===== src/rtl/fifo_stream.sv =====
// ---------------------------------------------------------------------------
// fifo_stream
// Single-clock first-word-fall-through FIFO with valid/ready handshakes on
// both sides. Any DEPTH >= 2 is supported, and the capacity is exactly DEPTH
// entries. It provides programmable almost-full and almost-empty flags, a
// synchronous flush, an optional empty-bypass path and a sticky
// overflow-attempt flag. Storage is an internal register array.
//
// Ports
//   clk          in   clock, rising edge
//   rst_n        in   asynchronous reset, active-low
//   flush        in   synchronous clear of all contents (highest priority)
//   s_valid      in   write side: data valid
//   s_ready      out  write side: FIFO can accept
//   s_data       in   write payload
//   m_valid      out  read side: head entry valid
//   m_ready      in   read side: consumer accepts
//   m_data       out  head entry (or s_data when bypassing)
//   entries      out  current occupancy, 0..DEPTH
//   full         out  entries == DEPTH
//   empty        out  entries == 0
//   almost_full  out  entries >= AFULL_THRESH
//   almost_empty out  entries <= AEMPTY_THRESH
//   overflow     out  sticky: a write was offered while s_ready was low
// ---------------------------------------------------------------------------
module fifo_stream #(
   parameter int DEPTH         = 16,
   parameter int DATA_WIDTH    = 8,
   parameter int AFULL_THRESH  = 12,
   parameter int AEMPTY_THRESH = 2,
   parameter int BYPASS        = 0
) (
   input  logic                         clk,
   input  logic                         rst_n,
   input  logic                         flush,
   input  logic                         s_valid,
   output logic                         s_ready,
   input  logic [DATA_WIDTH-1:0]        s_data,
   output logic                         m_valid,
   input  logic                         m_ready,
   output logic [DATA_WIDTH-1:0]        m_data,
   output logic [$clog2(DEPTH+1)-1:0]   entries,
   output logic                         full,
   output logic                         empty,
   output logic                         almost_full,
   output logic                         almost_empty,
   output logic                         overflow
);

   localparam int CW = $clog2(DEPTH + 1);
   localparam int PW = $clog2(DEPTH);

   localparam logic [CW-1:0] DEPTH_C  = CW'(DEPTH);
   localparam logic [CW-1:0] AFULL_C  = CW'(AFULL_THRESH);
   localparam logic [CW-1:0] AEMPTY_C = CW'(AEMPTY_THRESH);
   localparam logic [PW-1:0] LAST_PTR = PW'(DEPTH - 1);
   localparam logic          BYP_EN   = (BYPASS != 0);

   logic [DATA_WIDTH-1:0] mem_q [DEPTH];

   logic [PW-1:0] wr_ptr_q, wr_ptr_d;
   logic [PW-1:0] rd_ptr_q, rd_ptr_d;
   logic [CW-1:0] entries_q, entries_d;
   logic          overflow_q, overflow_d;

   logic empty_int;
   logic full_int;
   logic bypass_act;
   logic push;
   logic pop;
   logic bypass_xfer;
   logic wr_en;
   logic rd_en;

   // Flags decode the registered count only, so they never glitch on inputs.
   assign empty_int    = (entries_q == '0);
   assign full_int     = (entries_q == DEPTH_C);
   assign entries      = entries_q;
   assign full         = full_int;
   assign empty        = empty_int;
   assign almost_full  = (entries_q >= AFULL_C);
   assign almost_empty = (entries_q <= AEMPTY_C);
   assign overflow     = overflow_q;

   // s_ready deliberately ignores m_ready: a full FIFO refuses data even
   // in a cycle where it is also being popped.
   assign s_ready    = rst_n & ~full_int & ~flush;
   assign bypass_act = BYP_EN & empty_int & s_valid;
   assign m_valid    = rst_n & ~flush & (~empty_int | bypass_act);

   assign push = s_valid & s_ready;
   assign pop  = m_valid & m_ready;

   // A bypassed word that is accepted in the same cycle never touches storage.
   assign bypass_xfer = bypass_act & pop;
   assign wr_en       = push & ~bypass_xfer;
   assign rd_en       = pop & ~bypass_xfer;

   always_comb begin
      m_data = '0;
      if (rst_n) begin
         if (bypass_act) begin
            m_data = s_data;
         end else begin
            m_data = mem_q[rd_ptr_q];
         end
      end
   end

   always_comb begin
      wr_ptr_d   = wr_ptr_q;
      rd_ptr_d   = rd_ptr_q;
      entries_d  = entries_q;
      overflow_d = overflow_q;
      if (flush) begin
         wr_ptr_d   = '0;
         rd_ptr_d   = '0;
         entries_d  = '0;
         overflow_d = 1'b0;
      end else begin
         if (wr_en) begin
            wr_ptr_d = (wr_ptr_q == LAST_PTR) ? '0 : wr_ptr_q + 1'b1;
         end
         if (rd_en) begin
            rd_ptr_d = (rd_ptr_q == LAST_PTR) ? '0 : rd_ptr_q + 1'b1;
         end
         // Saturating guards: unreachable through the handshakes, but keep
         // the count inside 0..DEPTH regardless.
         if (wr_en && !rd_en && (entries_q != DEPTH_C)) begin
            entries_d = entries_q + 1'b1;
         end else if (rd_en && !wr_en && (entries_q != '0)) begin
            entries_d = entries_q - 1'b1;
         end
         if (s_valid && !s_ready) begin
            overflow_d = 1'b1;
         end
      end
   end

   always_ff @(posedge clk or negedge rst_n) begin
      if (!rst_n) begin
         wr_ptr_q   <= '0;
         rd_ptr_q   <= '0;
         entries_q  <= '0;
         overflow_q <= 1'b0;
      end else begin
         wr_ptr_q   <= wr_ptr_d;
         rd_ptr_q   <= rd_ptr_d;
         entries_q  <= entries_d;
         overflow_q <= overflow_d;
      end
   end

   // Storage is intentionally not reset.
   always_ff @(posedge clk) begin
      if (wr_en) begin
         mem_q[wr_ptr_q] <= s_data;
      end
   end

   a_entries_range : assert property (@(posedge clk) disable iff (!rst_n)
      entries_q <= DEPTH_C);

endmodule


===== config.mk =====
export PLATFORM = ihp-sg13g2
export DESIGN_NAME = fifo_stream
export DESIGN_NICKNAME = d
export VERILOG_FILES = /design/src/rtl/fifo_stream.sv
export SDC_FILE = /design/constraint.sdc
export NUM_CORES = 1
export LEC_CHECK = 0
export ABC_AREA = 0
export BUFFER_PORTS_ARGS = -buffer_cell sg13g2_buf_4
export CAP_MARGIN = 20
export CORE_UTILIZATION = 55
export DETAILED_ROUTE_END_ITERATION = 8
export MAX_ROUTING_LAYER = Metal4
export PLACE_DENSITY = 0.78
export SLEW_MARGIN = 30
export SYNTH_ARGS = -nofsm -noshare
export SYNTH_HDL_FRONTEND = slang
export SYNTH_SLANG_ARGS = --single-unit

===== constraint.sdc =====
create_clock -name clk -period 1.2 [get_ports clk]
set_input_delay 0.12 -clock clk [delete_from_list [all_inputs] [get_ports clk]]
set_output_delay 0.12 -clock clk [all_outputs]
set_load 0.03 [all_outputs]

==> flow_metrics.tcl, run 1 <==
set metrics [dict create \
    hp-class "primary input to register" \
    cts_tree "done" \
    row_count 39 \
    fin_crit_sh 1.30 \
    crit_fanout 8 \
    fmax_mhz 640 \
    ys_seq_area_frac 0.557 \
    clk_path_buf_depth 3 \
    layout-drive-gt1-share 0.235 \
    worst_pin_slew_ns 0.272 \
    grt_pass1_wl_um 35900 \
    hold_slack_ns 0.0687 \
    synth_mux_area_frac 0.309 \
    yosys.cell_types.count 30 \
    final_cells 763 \
    hold_viol 0 \
    cpMostUsedCell "mux4_1" \
    synth-compound-area-share 0.0145 \
    grt_overflow 0 \
    critPathArrivalTime_ns 1.44 \
    yosys-top-cells-area "dfrbpq_1 56%, mux2_1 19%, mux4_1 12%, buf_1 1.7%, buf_8 1.5%" \
    area_growth_pct 33.9 \
    cp.required_ns 1.08 \
    grt_max_degree 17 \
    ff2ff_setup_slack_ns -0.11 \
    htreeDepth 5 \
    timing.rr.start "entries[0]" \
    grt_setup_unrepaired "true" \
    antenna_found_initial 0 \
    cts_made_buffers 49 \
    ant_nets 0 \
    max-cap-violations 0 \
    p_leak_nw 503 \
    worstSetupPathType "register to output port" \
    reg2reg_to "mem_q[7][7]" \
    cp_slowest_cell "dfrbpq_2" \
    die_w_um 186 \
    routed_wirelength_um 23800 \
    final-max-slew-violation-count 0 \
    start_util 0.564 \
    worstSkewPairLatency_ns 0.37 \
    place_congestion 0.558 \
    avgViaCountPerCell 5.92 \
    synth_comb_area_leader "multiplexers" \
    design.die.area_sq_um 34500 \
    synthTopCellsByCount "142 x dfrbpq_1, 129 x mux2_1, 40 x mux4_1" \
    antennaDiodeCount 0 \
    final.min_clock_period_ns 1.56 \
    critical_path.endpoint_type "output port" \
    syn_area_per_cell_sq_um 26.3 \
    layout_setup_ws_ns -0.363 \
    synth_area_sq_um 12500 \
    synth-seq-cells 142 \
    drc 0 \
    hold_end "entries[4]" \
    final_nets 763 \
    root_buffer "buf_8" \
    core_area_sq_um 22100 \
    postSynthCellCount 476 \
    setup_viol 98 \
    ios 33 \
    dp_hpwl_um 16300 \
    clock_sinks 142 \
    vias 4514 \
    synth-main-ff-cell "dfrbpq_1" \
    die_h_um 186 \
    cpPeakStageDelay_ns 0.24 \
    clock_skew_ns 0.00829 \
    hold_depth 3 \
    violations "max-fanout violations, negative setup slack" \
    r2r_cells 8 \
    drt-initial-drc-count 282 \
    drv_fanout 1 \
    grt_usage 0.130 \
    synthXorXnorAreaFrac 0.00929 \
    wl_per_cell_um 31.2 \
    synth_largest_area_cell "dfrbpq_1" \
    synth_most_common_cell "dfrbpq_1" \
    holdCritStartpoint "flush" \
    clkTransAtPathRegs_ns 0.02 \
    relSlewSlack 0.891 \
    p_per_area_nw_per_um2 867 \
    synth_top_area_frac 0.557 \
    yosysWarnings 1 \
    portBuffers 32 \
    startpoint_type "register" \
    dr.pass1.iters 4 \
    preCtsSetupSlack_ns -0.139 \
    synthSimpleGateAreaFrac 0.0581 \
    grt_pass1_vias 4881 \
    post-place-cells 674 \
    crit_chain "buf_16, buf_1, mux4_1, mux4_1, and2_2, buf_4" \
    tap-cell-count 0 \
    ir_drop_mv 6.93 \
    status "complete, but fails checks" \
]
## per-stage QoR
stage	utilization	setup TNS, ns	total power [mW]	cell area [sq um]
after floorplan	-	-1.08	8.04	13500
after CTS	0.743	-7.28	14.4	16500
after global placement	0.647	-2.13	8.50	14300
final	0.755	-5.32	14.5	16700
after detailed placement	0.647	-4.73	8.55	14300
after global routing	0.755	-13.21	14.9	16700
## metal layers
metal | routed length, um | vias up | share of wire | track usage
Metal1 | - | 2308 | - | -
Metal2 | 13100 | 2108 | 0.55 | 0.242
Metal3 | 10100 | 98 | 0.43 | 0.144
Metal4 | 568 | 0 | 0.024 | 0.000651
Metal5 | 0 | - | 0 | -
## cell type report
| class | instances | area [sq um] |
|---|---|---|
| fill | 790 | 5420 |
| sequential | 142 | 6970 |
| tie | 128 | 929 |
| timing repair buffer | 149 | 2220 |
| inverter | 7 | 38.1 |
| multi-input combinational | 273 | 4990 |
| clock buffer | 50 | 1510 |
| clock inverter | 14 | 76.2 |
## registers in the layout, indices dropped and copies added, names as in the netlist
name,count
entries,5
mem_q,128
overflow,1
rd_ptr_q,4
wr_ptr_q,4
## power breakdown
part,internal [mW],switching [mW]
combinational,1.00,0.871
sequential,6.81,0.123
clock,3.99,1.71
total,11.8,2.70
## cells in the final DEF, fill, tap and decap left out, types with 6 or more instances in the layout
cell      synthesis  routed
and2_1           12       7
dfrbpq_2          0       7
buf_16            0      20
tiehi             1     128
buf_8             8      75
buf_2             4      13
nand2_2           0       9
a21oi_1           8       6
mux4_1           40      40
buf_4            12      33
inv_1             7      21
nand4_1           7       7
nor2_1           16      14
buf_1            29      54
mux2_1          129     129
dfrbpq_1        142     135
## what timing repair did
| item | 4_1_cts | 5_1_grt |
|---|---|---|
| hold endpoints to repair | 7 | 0 |
| hold buffers | 4 | 0 |
| setup endpoints to repair | 71 | 143 |
| pin swaps | 13 | 13 |
| setup buffers | 10 | 13 |
| resized for setup | 57 | 25 |
## kinds of logic after synthesis
family	after synthesis
multiplexers	169
flip-flops	142
other	1
buffers and inverters	60
XOR/XNOR	8
AND/OR/NAND/NOR	78
AO/OA/AOI/OAI	18
## worst max-delay path, delay by kind of cell (launching register included)
family	cells	cell delay [ns]
multiplexers	2	0.42
buffers and inverters	3	0.30
flip-flops	1	0.24
AND/OR/NAND/NOR	1	0.11
## worst max path at each step
stage / from / end / slack [ns] / cells after the start
final: rd_ptr_q[2] / m_data[7] / -0.36 / 6
after global routing: rd_ptr_q[2] / m_data[7] / -0.43 / 6
after CTS: rd_ptr_q[2] / m_data[3] / -0.37 / 6
after detailed placement: entries[2] / entries[2] / -0.14 / 6
after global placement: rst_n / m_data[5] / -0.07 / 7
after floorplan: entries[3] / mem_q[6][0] / -0.04 / 8
Power figures use the tool's default switching activity.
==> inputs of run 2 (changes only) <==
--- a/config.mk
+++ b/config.mk
@@ -9,4 +9,5 @@
 export BUFFER_PORTS_ARGS = -buffer_cell sg13g2_buf_4
 export CAP_MARGIN = 20
+export CORE_ASPECT_RATIO = 1.75
 export CORE_UTILIZATION = 55
 export DETAILED_ROUTE_END_ITERATION = 8
==> constraint.sdc (replaced) <==
create_clock -name clk -period 1.2 [get_ports clk]
set_input_delay 0.24 -clock clk [delete_from_list [all_inputs] [get_ports clk]]
set_output_delay 0.24 -clock clk [all_outputs]
set_load 0.03 [all_outputs]
==> run 2 against run 1 <==
Compared with the run above:
- clock-buffer cell count decreased by 1
- the flow still finishes with violations (max-fanout violations, negative setup slack)
- final cell count fell by 1.4%
- clock power about the same
- maximum frequency decreased by 3.3%
- highest routed layer unchanged
- sequential share of layout area up 0.21 points
- register-to-register slack lost 0.02 ns
- non-clock buffer count is 10 lower
- first-iteration DRC count is 9.6% higher
- critical path type unchanged
- largest power group unchanged
- power up 0.85%
- combinational power is 8% higher
- critical path depth stayed put
==> flow_metrics.tcl, run 2 (synthesis results as in run 1) <==
set metrics [dict create \
    htreeDepth 5 \
    grt_pass1_wl_um 35900 \
    setup_viol 128 \
    reg_top3 "mem_q (128), entries (5)" \
    final-max-slew-violation-count 0 \
    grt_overflow 0 \
    ff2ff_setup_slack_ns -0.13 \
    routed_wirelength_um 23600 \
    grt_max_degree 17 \
    design.die.area_sq_um 34900 \
    antennaDiodeCount 0 \
    largest_register_ffs 128 \
    cpPeakStageDelay_ns 0.23 \
    clkTransAtPathRegs_ns 0.03 \
    dp_hpwl_um 16400 \
    critical_path.endpoint_type "output port" \
    grt_setup_unrepaired "true" \
    holdCritStartpoint "s_data[3]" \
    core_area_sq_um 22300 \
    die_h_um 234 \
    fin_crit_sh 1.35 \
    ir_drop_mv 7.08 \
    worstSkewPairLatency_ns 0.36 \
    portBuffers 32 \
    top_register "mem_q" \
    wl_per_cell_um 31.3 \
    reg2reg_to "entries[4]" \
    row_count 52 \
    relSlewSlack 0.896 \
    fillers 845 \
    dr.pass1.iters 4 \
    crit_chain "buf_16, buf_4, mux4_1, mux4_1, and2_2, buf_8" \
    final_nets 753 \
    cpMostUsedCell "mux4_1" \
    ant_nets 0 \
    worstSetupPathType "register to output port" \
    critPathArrivalTime_ns 1.38 \
    die_w_um 149 \
    ios 33 \
    start_util 0.561 \
    worst_pin_slew_ns 0.261 \
    hold_end "mem_q[13][3]" \
    place_congestion 0.575 \
    drv_fanout 1 \
    antenna_found_initial 0 \
    layout-drive-gt1-share 0.246 \
    area_growth_pct 33.2 \
    root_buffer "buf_8" \
    timing.rr.start "entries[3]" \
    p_per_area_nw_per_um2 879 \
    placed_cell_area_sq_um 14400 \
    hp-class "primary input to register" \
    p_leak_nw 506 \
    layout_setup_ws_ns -0.415 \
    tap-cell-count 0 \
    max-cap-violations 0 \
    multi_input_area_sq_um 5000 \
    status "complete, but fails checks" \
    startpoint_type "register" \
    clock_skew_ns 0.00510 \
    final_common_cell "dfrbpq_1" \
    seq_area_sq_um 6970 \
    final.min_clock_period_ns 1.62 \
    vias 4571 \
    fmax_mhz 619 \
    final_area_sq_um 16600 \
    cp_slowest_cell "mux4_1" \
    total_power_mw 14.6 \
    crit_fanout 7 \
    violations "max-fanout violations, negative setup slack" \
    r2r_cells 9 \
    drt-initial-drc-count 309 \
    avgViaCountPerCell 6.08 \
    cp.required_ns 0.96 \
    grt_pass1_vias 4800 \
    cts_tree "done" \
    clock_sinks 142 \
    hold_viol 0 \
    hold_depth 2 \
    final_util 0.747 \
    drc 0 \
    clk_path_buf_depth 3 \
    final_cell_mix "136 x dfrbpq_1, 129 x mux2_1, 128 x tiehi" \
    grt_usage 0.129 \
    cts_made_buffers 49 \
]
run 2: cell count changes in the layout (fill, tap and decap cells not counted), moves of 2 or more:
cell           before  now
buf_8              75   77
and2_1              7    2
buf_1              54   45
and2_2              5   10
dlygate4sd3_1       4    0
buf_2              13   21
buf_4              33   24
run 2: worst max-delay path: cells and delay by family, from the launching register on:
family | cells | cell delay [ns]
buffers and inverters | 3 | 0.28
and+or+nand+nor | 1 | 0.10
muxes | 2 | 0.43
DFF | 1 | 0.20
run 2: area by class of cell:
class | instances | area share
inverter | 7 | 0.00229
timing repair buffer | 139 | 0.128
sequential | 142 | 0.419
multi-input combinational | 273 | 0.300
tie | 128 | 0.0558
clock inverter | 14 | 0.00458
clock buffer | 49 | 0.0904
run 2: how the worst max path moves through the flow:
stage | end | startpoint | cells after the start
finish | m_data[0] | rd_ptr_q[2] | 6
global route | m_data[7] | rd_ptr_q[2] | 6
CTS | m_data[7] | rd_ptr_q[2] | 6
detailed placement | entries[4] | flush | 8
global placement | mem_q[11][1] | flush | 7
floorplan | mem_q[13][0] | flush | 8
run 2: repair_timing:
| action | CTS | global route |
|---|---|---|
| gates resized for setup | 46 | 37 |
| setup buffers | 11 | 12 |
| endpoints found under the hold margin | 0 | 0 |
| setup endpoints to repair | 34 | 143 |
| pin swaps | 9 | 12 |
| hold buffers | 0 | 0 |
run 2: per-layer routing:
metal / vias up / GRT usage / wire length [um]
Metal2: 2157 / 0.262 / 13800
Metal5: - / - / 0
Metal3: 120 / 0.124 / 8750
Metal4: 0 / 0.00296 / 1040
Metal1: 2294 / - / -
run 2: metrics by stage:
| step | worst slack [ns] | instances | hold WS, ns | setup TNS [ns] |
|---|---|---|---|---|
| final | -0.415 | 752 | 0.0826 | -8.09 |
| after global routing | -0.487 | 752 | 0.0526 | -14.92 |
| after CTS | -0.465 | 744 | 0.0622 | -5.25 |
| after detailed placement | -0.123 | 671 | 0.309 | -11.74 |
| after global placement | -0.0971 | 671 | 0.294 | -8.59 |
| after floorplan | -0.0579 | 603 | 0.298 | -3.24 |
run 2: where the power goes:
| part | total, mW | switching, mW | internal, mW |
|---|---|---|---|
| clock network | 5.68 | 1.70 | 3.98 |
| logic | 2.02 | 0.886 | 1.13 |
| registers | 6.93 | 0.124 | 6.81 |
| total | 14.6 | 2.71 | 11.9 |
==> inputs of run 3 (changes only) <==
RECOVER_POWER = 100   (was not set)
==> run 3 against run 2 <==
Compared with the run above:
- the run still ends with max-fanout violations, negative setup slack unresolved
- register-to-register slack worse by 0.06 ns
- maximum frequency decreased by 0.20%
- combinational power decreased by 3%
- sequential power barely moved
- cell area fell by 0.50%
- critical path type unchanged
==> flow_metrics.tcl, run 3 (synthesis results as in run 1) <==
set metrics [dict create \
    die_w_um 149 \
    hp-class "primary input to register" \
    ant_nets 0 \
    drv_fanout 1 \
    start_util 0.561 \
    relSlewSlack 0.902 \
    avgViaCountPerCell 6.09 \
    root_buffer "buf_8" \
    final_cells 752 \
    final_common_cell "dfrbpq_1" \
    startpoint_type "register" \
    antennaDiodeCount 0 \
    routed_wirelength_um 23600 \
    die_h_um 234 \
    r2r_cells 8 \
    crit_fanout 7 \
    fin_crit_sh 1.35 \
    fmax_mhz 618 \
    grt_pass1_wl_um 35900 \
    cts_tree "done" \
    core_area_sq_um 22300 \
    hold_viol 0 \
    worst_pin_slew_ns 0.245 \
    reg2reg_to "mem_q[7][7]" \
    ff2ff_setup_slack_ns -0.19 \
    final_nets 753 \
    grt_setup_unrepaired "true" \
    fin_setup_tns_ns -13.02 \
    layout-drive-gt1-share 0.233 \
    timing.critical_path.to "m_data[0]" \
    ir_drop_mv 7.00 \
    wl_per_cell_um 31.4 \
    largest_register_ffs 128 \
    grt_usage 0.129 \
    clock_skew_ns 0.00501 \
    ios 33 \
    cts_hold_buf 0 \
    area_growth_pct 32.5 \
    layout_setup_ws_ns -0.419 \
    htreeDepth 5 \
    drc 0 \
    vias 4577 \
    portBuffers 32 \
    violations "max-fanout violations, negative setup slack" \
    final_cell_mix "137 x dfrbpq_1, 129 x mux2_1, 128 x tiehi" \
    setup_viol 134 \
    p_leak_nw 507 \
    clock_sinks 142 \
    max-cap-violations 0 \
    cts_made_buffers 49 \
    grt_pass1_vias 4800 \
    tap-cell-count 0 \
    clkTransAtPathRegs_ns 0.03 \
    row_count 52 \
    final_util 0.744 \
    final-max-slew-violation-count 0 \
    post-place-cells 671 \
    grt_max_degree 17 \
    worstSetupPathType "register to output port" \
    grt_overflow 0 \
    critical_path.endpoint_type "output port" \
    total_power_mw 14.6 \
    timing.rr.start "entries[1]" \
    startpoint "rd_ptr_q[2]" \
    critPathArrivalTime_ns 1.38 \
    dr.pass1.iters 4 \
    clk_path_buf_depth 3 \
    top_register "mem_q" \
    reg_top3 "mem_q (128), entries (5)" \
    place_congestion 0.575 \
    preCtsSetupSlack_ns -0.123 \
    final.min_clock_period_ns 1.62 \
    p_per_area_nw_per_um2 881 \
    design.die.area_sq_um 34900 \
    seq_area_sq_um 6970 \
    cp.required_ns 0.96 \
    dp_hpwl_um 16400 \
    status "complete, but fails checks" \
    drt-initial-drc-count 287 \
    antenna_found_initial 0 \
    multi_input_area_sq_um 4990 \
    fillers 858 \
    worstSkewPairLatency_ns 0.37 \
]
## run 3: cell count changes in the layout (fill, tap and decap cells not counted)
cell,delta
buf_8,-2
buf_1,+8
dfrbpq_2,-1
dfrbpq_1,+1
buf_4,-6
a21oi_2,-1
a21oi_1,+1
## run 3: area by class of cell
class | instances | share of cell area
Clock inverter | 14 | 0.00460
Tie cell | 128 | 0.0561
Inverter | 7 | 0.00230
Clock buffer | 49 | 0.0908
Timing Repair Buffer | 139 | 0.124
Sequential cell | 142 | 0.421
Multi-Input combinational cell | 273 | 0.302
## run 3: per-layer routing
metal / track usage / wire length [um]
Metal2: 0.262 / 14000
Metal3: 0.124 / 8740
Metal4: 0.00296 / 840
Metal5: - / 0
## run 3: worst min path at each step
| stage | startpoint | to | cells after the start |
|---|---|---|---|
| 2_1_floorplan | mem_q[11][2] | mem_q[11][2] | 1 |
| 3_3_place_gp | overflow | overflow | 2 |
| 4_1_cts | s_data[3] | mem_q[13][3] | 2 |
| 6_report | s_data[3] | mem_q[13][3] | 2 |
| 3_5_place_dp | overflow | overflow | 2 |
| 5_1_grt | s_data[3] | mem_q[13][3] | 2 |
## run 3: per-stage QoR
stage,area (sq um),hold slack [ns]
5_1_grt,16600,0.0526
2_1_floorplan,13600,0.298
4_1_cts,16400,0.0622
3_5_place_dp,14400,0.309
6_report,16600,0.0806
3_3_place_gp,14400,0.294
## run 3: power breakdown
part,internal (mW),total (mW),switching (mW)
clock network,3.98,5.69,1.71
logic,1.08,1.96,0.880
registers,6.81,6.93,0.122
total,11.9,14.6,2.71
## run 3: critical path, cell delays in order (launching register included)
cell	delay, ns
dfrbpq_2	0.20
buf_16	0.09
buf_4	0.11
mux4_1	0.23
mux4_1	0.19
and2_2	0.10
buf_8	0.08
## run 3: timing repair
action	CTS	global route
setup buffers	11	12
gates resized for setup	46	37
setup endpoints to repair	34	143
pin swaps	9	12
